<file path="src/rtl/simd_seq_ctrl.sv">
// Operand sequencer for the SIMD unit: buffers host bytes, streams them in on a run,
// holds send for a fixed window and returns the captured result nibbles.
module simd_seq_ctrl #(
    parameter int unsigned NBYTES       = 32,
    parameter int unsigned SETUP_CYCLES = 3,
    parameter int unsigned SEND_CYCLES  = 16
) (
    input  logic       clk,
    input  logic       rst,
    input  logic       wr_en,
    input  logic [7:0] wr_data,
    input  logic       clr_buf,
    output logic       wr_full,
    input  logic       start,
    input  logic [3:0] start_mode,
    input  logic       start_dtype,
    input  logic       start_reuse,
    output logic       busy,
    output logic       done,
    output logic       err,
    output logic       load,
    output logic [3:0] mode,
    output logic       dtype,
    output logic [7:0] data_,
    output logic       send,
    input  logic [3:0] simd_data,
    output logic       res_valid,
    output logic [3:0] res_data
);

    localparam int unsigned MaxLs    = (NBYTES > SETUP_CYCLES) ? NBYTES : SETUP_CYCLES;
    localparam int unsigned MaxPhase = (MaxLs > SEND_CYCLES) ? MaxLs : SEND_CYCLES;
    localparam int unsigned CntW     = $clog2(MaxPhase + 1);
    localparam int unsigned PtrW     = $clog2(NBYTES + 1);
    localparam int unsigned IdxW     = (NBYTES > 1) ? $clog2(NBYTES) : 1;

    typedef enum logic [2:0] {StIdle, StLoad, StSetup, StSend, StDone} state_e;

    state_e            state_q, state_d;
    logic [CntW-1:0]   cnt_q, cnt_d;
    logic [PtrW-1:0]   wr_ptr_q, wr_ptr_d;
    logic              loaded_q, loaded_d;
    logic              err_d, accept, buf_we, full;
    logic [7:0]        buf_mem [NBYTES];

    logic       wr_full_q, busy_q, done_q, err_q, load_q, dtype_q, send_q, res_valid_q;
    logic [3:0] mode_q, res_data_q;
    logic [7:0] data_q;

    assign full = (wr_ptr_q == PtrW'(NBYTES));

    always_comb begin
        state_d  = state_q;
        cnt_d    = cnt_q;
        wr_ptr_d = wr_ptr_q;
        loaded_d = loaded_q;
        err_d    = 1'b0;
        accept   = 1'b0;
        buf_we   = 1'b0;

        // busy_q also covers the done cycle, so host requests there are rejected too
        if (!busy_q) begin
            if (clr_buf) begin
                wr_ptr_d = '0;
                loaded_d = 1'b0;
            end else if (wr_en) begin
                if (full) begin
                    err_d = 1'b1;
                end else begin
                    buf_we   = 1'b1;
                    wr_ptr_d = wr_ptr_q + PtrW'(1);
                end
            end
            if (start) begin
                if (!start_reuse && full) begin
                    accept  = 1'b1;
                    state_d = StLoad;
                end else if (start_reuse && loaded_q) begin
                    accept  = 1'b1;
                    state_d = StSetup;
                end else begin
                    err_d = 1'b1;
                end
            end
        end else if (wr_en || clr_buf || start) begin
            err_d = 1'b1;
        end

        case (state_q)
            StLoad: begin
                if (cnt_q == CntW'(NBYTES - 1)) begin
                    cnt_d    = '0;
                    loaded_d = 1'b1;
                    state_d  = StSetup;
                end else begin
                    cnt_d = cnt_q + CntW'(1);
                end
            end
            StSetup: begin
                if (cnt_q == CntW'(SETUP_CYCLES - 1)) begin
                    cnt_d   = '0;
                    state_d = StSend;
                end else begin
                    cnt_d = cnt_q + CntW'(1);
                end
            end
            StSend: begin
                if (cnt_q == CntW'(SEND_CYCLES - 1)) begin
                    cnt_d   = '0;
                    state_d = StDone;
                end else begin
                    cnt_d = cnt_q + CntW'(1);
                end
            end
            StDone:  state_d = StIdle;
            default: ;
        endcase
    end

    // Operand storage needs no reset: an empty buffer is defined by wr_ptr alone
    always_ff @(posedge clk) begin
        if (buf_we) begin
            buf_mem[wr_ptr_q[IdxW-1:0]] <= wr_data;
        end
    end

    // Outputs are registered decodes of the current phase, one cycle behind it
    always_ff @(posedge clk) begin
        if (rst) begin
            state_q     <= StIdle;
            cnt_q       <= '0;
            wr_ptr_q    <= '0;
            loaded_q    <= 1'b0;
            wr_full_q   <= 1'b0;
            busy_q      <= 1'b0;
            done_q      <= 1'b0;
            err_q       <= 1'b0;
            load_q      <= 1'b0;
            mode_q      <= '0;
            dtype_q     <= 1'b0;
            data_q      <= '0;
            send_q      <= 1'b0;
            res_valid_q <= 1'b0;
            res_data_q  <= '0;
        end else begin
            state_q     <= state_d;
            cnt_q       <= cnt_d;
            wr_ptr_q    <= wr_ptr_d;
            loaded_q    <= loaded_d;
            wr_full_q   <= (wr_ptr_d == PtrW'(NBYTES));
            busy_q      <= (state_d != StIdle) || (state_q == StDone);
            done_q      <= (state_q == StDone);
            err_q       <= err_d;
            load_q      <= (state_q == StLoad);
            send_q      <= (state_q == StSend);
            res_valid_q <= send_q;
            if (state_q == StLoad) begin
                data_q <= buf_mem[cnt_q[IdxW-1:0]];
            end
            if (send_q) begin
                res_data_q <= simd_data;
            end
            if (accept) begin
                mode_q  <= start_mode;
                dtype_q <= start_dtype;
            end
        end
    end

    assign wr_full   = wr_full_q;
    assign busy      = busy_q;
    assign done      = done_q;
    assign err       = err_q;
    assign load      = load_q;
    assign mode      = mode_q;
    assign dtype     = dtype_q;
    assign data_     = data_q;
    assign send      = send_q;
    assign res_valid = res_valid_q;
    assign res_data  = res_data_q;

endmodule

</file>
<file path="config.mk">
export PLATFORM = asap7
export DESIGN_NAME = simd_seq_ctrl
export DESIGN_NICKNAME = d
export VERILOG_FILES = /design/src/rtl/simd_seq_ctrl.sv
export SDC_FILE = /design/constraint.sdc
export NUM_CORES = 1
export LEC_CHECK = 0
export ABC_CLOCK_PERIOD_IN_PS = 730
export BUFFER_PORTS_ARGS = -buffer_cell BUFx4_ASAP7_75t_R
export CORE_UTILIZATION = 65
export CORNER = TC
export DETAILED_ROUTE_END_ITERATION = 8
export GPL_ROUTABILITY_DRIVEN = 0
export PLACE_DENSITY = 0.95
export SYNTH_ARGS = -nofsm -noshare
export SYNTH_HDL_FRONTEND = slang
export SYNTH_SLANG_ARGS = --single-unit
</file>
<file path="constraint.sdc">
# times in ps, capacitances in fF
create_clock -name clk -period 730 [get_ports clk]
set_input_delay 109.5 -clock clk [delete_from_list [all_inputs] [get_ports clk]]
set_output_delay 109.5 -clock clk [all_outputs]
set_load 2 [all_outputs]
</file>
After elaboration in Yosys (flattened, before gate mapping). Memories as Yosys holds them, arrays and structs flattened. A register that Yosys moved wholly into a read port is not among the register bits. Index checks and enable logic that the tools add are counted. W data, S select, Z words.

$add $sub $neg: 2. Eq/ne operators: 9. Mux-type cells: 38. Reductions and logical operators: 8.

Operators with widths (number): $mux W6 (7); $mux W1 (22); $mux W3 (7); $pmux W6 S3 (1); $add A6 B1 Y6 const B (2); $eq A6 B6 Y1 const B (2); $pmux W3 S4 (1); $eq A3 B2 Y1 const B (2); $eq A6 B2 Y1 const B (1); $eq A6 B4 Y1 const B (1); $eq A6 B5 Y1 const B (1); $reduce_bool A3 Y1 (2); $eq A3 B1 Y1 const B (1); $eq A3 B3 Y1 const B (1); $logic_or A1 B1 Y1 (3); $logic_and A1 B1 Y1 (2); $logic_not A1 Y1 (1).

Bits in registers: 32. Bits in writable memories: 256. Word-level logic and storage cells: 72. Memories kept: 1.

Memories: buf_mem (words 32, width 8, rd ports 1, clocked after memory_dff 1, wr ports 1, RTL line 44) `logic [7:0] buf_mem [NBYTES];`.

Depth between registers and ports, before layout.
Depth in word-level cells: 9. Gate-level depth with buffers: 10. Gate-level depth less buffers: 6.

Least setup slack after synthesis. No wires, ideal clock.

Kind: input port to flip-flop. Start: in clr_buf. End: mem buf_mem[29][6]. Setup time: 18.0 ps. Data arrival time: 325.9 ps. Slack: 386.2 ps. Stages on the path: 8. Path through: BUFx2 -> OR4x1 -> BUFx3 -> OR4x1 -> BUFx3 -> BUFx4f -> NAND2x1 -> OA21x2.

Word-level cells in the longest chain between the ends: 4.

RTL lines: from (decl) (RTL line 12) `input logic clr_buf,`; $mux W1 (RTL line 63) `if (clr_buf) begin`; $mux W1 (RTL line 62) `if (!busy_q) begin`; $mux W1 (RTL line 122) `if (buf_we) begin`; $mux W1 (implied by the code) (RTL line 123) `buf_mem[wr_ptr_q[IdxW-1:0]] <= wr_data;`; to (decl) (RTL line 44).

No other way between the ends.

==> impl_metrics.tcl <==
set metrics [dict create \
    dp.cells 1632 \
    dieHeight_um 19.5 \
    synth_area_um2 200 \
    yosys.area_share.adder_pct 0 \
    layout.cells.most_common "DFFHQNx1" \
    final.setup_skew_ps 6.80 \
    hpwlAfterDp_um 2580 \
    final_core_utilization_pct 68.3 \
    layout_nets 1564 \
    cts_post_setup_buffers_inserted 0 \
    cts_repair_resize_count 0 \
    initialDrtViolationCount 386 \
    cts_tree "built" \
    yosys.area_share.simple_pct 24.3 \
    synth-async-reset-ratio_pct 0 \
    grt_setup_unrepaired "no" \
    drt_wl_total_um 3950 \
    synth.ff_latch_count 296 \
    post_route_cells_drive_above_1_share_pct 24.0 \
    crit_path_start "cnt_q[0]" \
    drv_cap 0 \
    worst_ep_required_ps 808 \
    num_rows 64 \
    cts_max_path_buffers 3 \
    setup-tns-final_ps 0 \
    tritoncts.num_buffers 35 \
    leakage_nw 205 \
    timing.rr.start "cnt_q[0]" \
    finalHoldViolCount 0 \
    drtAntennaViolNets 0 \
    layout_min_cycle_time_ps 486 \
    ys.flop_type "DFFHQNx1" \
    post-route-drc-count 0 \
    clock_sink_count 296 \
    ioPinCount 47 \
    syn_area_per_cell_um2 0.126 \
    area_overhead_vs_synth_pct 3.17 \
    synth_warnings 1 \
    main_combinational_cell_family_by_area_after_synthesis "compound AO/OA/AOI/OAI gates" \
    synth_seq_area_share_pct 43.1 \
    detail_route.wirelength.m2_um 1390 \
    post_synth_cell_types 36 \
    core-area_um2 302 \
    outcome "finished, final reports clean" \
    full_die_area_um2 382 \
    grt_pass1_wl_um 6180 \
    final_min_period_over_clock_period_pct 66.6 \
    grt_max_degree 71 \
    grt_overflow_total 0 \
    clk_root_buffer_cell "BUFx4" \
    setup.reg_to_reg.worst_slack_ps 244 \
    worst_slew_pin_slew_ps 238 \
    worstSetupEndpointType "flip-flop" \
    final_cell_mix "DFFHQNx1, AO21x1, NOR2x1, NAND2x1, INVx1" \
    number_of_instances_in_the_synthesized_netlist 1582 \
    synth-compound-area-share_pct 24.3 \
    number_of_global_route_vias_before_repair 12115 \
    critPathMaxFanout 70 \
    max-vdd-ir-drop_mv 1.30 \
    route.vias.total 13614 \
    dr_wl_m3_um 1950 \
    drt_pass1_iterations 4 \
    hp-class "input port to flip-flop" \
    detail_route.vias_per_cell 8.06 \
    clock_slew_at_the_register_clock_pins_of_the_worst_setup_and_hold_paths_ps 15 \
    initial_utilization_pct 66.2 \
    grt_use_total_pct 12.3 \
    fmax_mhz 2060 \
    hold_path_startpoint "rst" \
    finish.cell_count_without_fillers 1690 \
    hold_ws_ps 46.4 \
    power-per-cell-area_nw_per_um2 4430 \
    timing.max_slew.rel_slack_pct 25.7 \
    fp.dieW_um 19.5 \
    number_of_input_and_output_port_buffers_inserted 46 \
    postCtsHoldBufs 0 \
    m4WireLength_um 539 \
    crit_type "flip-flop to flip-flop" \
    synthXorXnorAreaFrac_pct 0.328 \
    antenna_cells 0 \
    synth_fp_nets 1605 \
    startpoint_type "flip-flop" \
    cp_data_arrival_time_ps 564 \
    timing.final.max_slew_violations 0 \
    timing.final.setup_violations 0 \
    clock_tree.htree_level_count 2 \
    worst_skew_pair.late_latency_ps 95 \
    routed_wire_length_per_instance_um 2.34 \
]
## state kept, by name, indices dropped and copies added (netlist names), 3 cells and up
name,cells
buf_mem,256
data_,8
cnt_q,6
wr_ptr_q,6
mode,4
res_data,4
state_q,3
## worst max-delay path, stage by stage, from the launching register on
cell	delay (ps)
DFFHQNx3	136
INVx2	85
BUFx3	68
AO21x1	34
AO22x1	26
AO221x1	32
OAI21x1	13
AO221x1	32
## Yosys cell counts, types with 2 or more instances
cell type | instances | area [µm²]
DFFHQNx1 | 296 | 86.3
AO21x1 | 282 | 24.7
NOR2x1 | 221 | 19.3
NAND2x1 | 138 | 12.1
INVx1 | 119 | 5.21
BUFx2 | 101 | 7.36
OA211x2 | 86 | 10.0
AND2x2 | 73 | 6.39
OA21x2 | 66 | 6.74
AND3x1 | 28 | 2.45
OR3x1 | 25 | 2.19
OR2x2 | 20 | 1.75
AO22x1 | 19 | 2.49
BUFx3 | 18 | 1.57
OR4x1 | 16 | 1.63
OAI21x1 | 12 | 1.40
AND4x1 | 9 | 0.919
BUFx6f | 7 | 1.02
AO221x1 | 6 | 0.875
AO32x1 | 6 | 0.700
OA33x2 | 6 | 0.875
AND2x4 | 4 | 0.583
OR5x1 | 4 | 0.467
AOI22x1 | 3 | 0.437
XNOR2x2 | 3 | 0.481
AND5x1 | 2 | 0.233
AO21x2 | 2 | 0.204
BUFx4f | 2 | 0.233
## stage by stage
step | total power [W] | worst slack (ps) | area [µm²]
finish | 0.000914 | 244 | 206
detailed placement | 0.000573 | 268 | 199
CTS | 0.000912 | 267 | 206
global placement | 0.000572 | 276 | 199
floorplan | 0.000565 | 386 | 200
global route | 0.000930 | 238 | 206
## where the power goes
group / internal (W) / switching (W)
clock network: 0.000192 / 0.000163
logic: 0.0000278 / 0.0000233
registers: 0.000499 / 0.00000848
## area by class of cell
cell class                 count  area (µm²)
fill                        1336        95.9
sequential                   296        86.4
inverter                     119        5.22
clock buffer                  58        7.81
multi-input combinational   1038        98.1
timing repair buffer          51        5.19
tap                          128        3.73
## cells by family (layout without fill, tap and decap cells)
kind of cell | count (synthesis) | after routing
compound gates | 490 | 490
buf+inv | 248 | 228
xor+xnor | 4 | 4
simple gates | 544 | 544
flops | 296 | 296
## routing by layer
layer	part of all wire, %	global-route usage [%]	vias up
M1	-	-	5198
M2	35	29.9	7276
M3	49	25.4	1056
M4	14	2.52	84
M5	1.8	1.96	0
M6	0	0	0
M7	0	0	-
## final timing paths
check	endpoint	cells after the start
hold reg to reg	buf_mem[28][7]	2
hold / removal	wr_ptr_q[1]	2
setup reg to reg	data_[5]	7
setup / recovery	data_[5]	7
No activity file was read; power rests on OpenSTA's default activity.
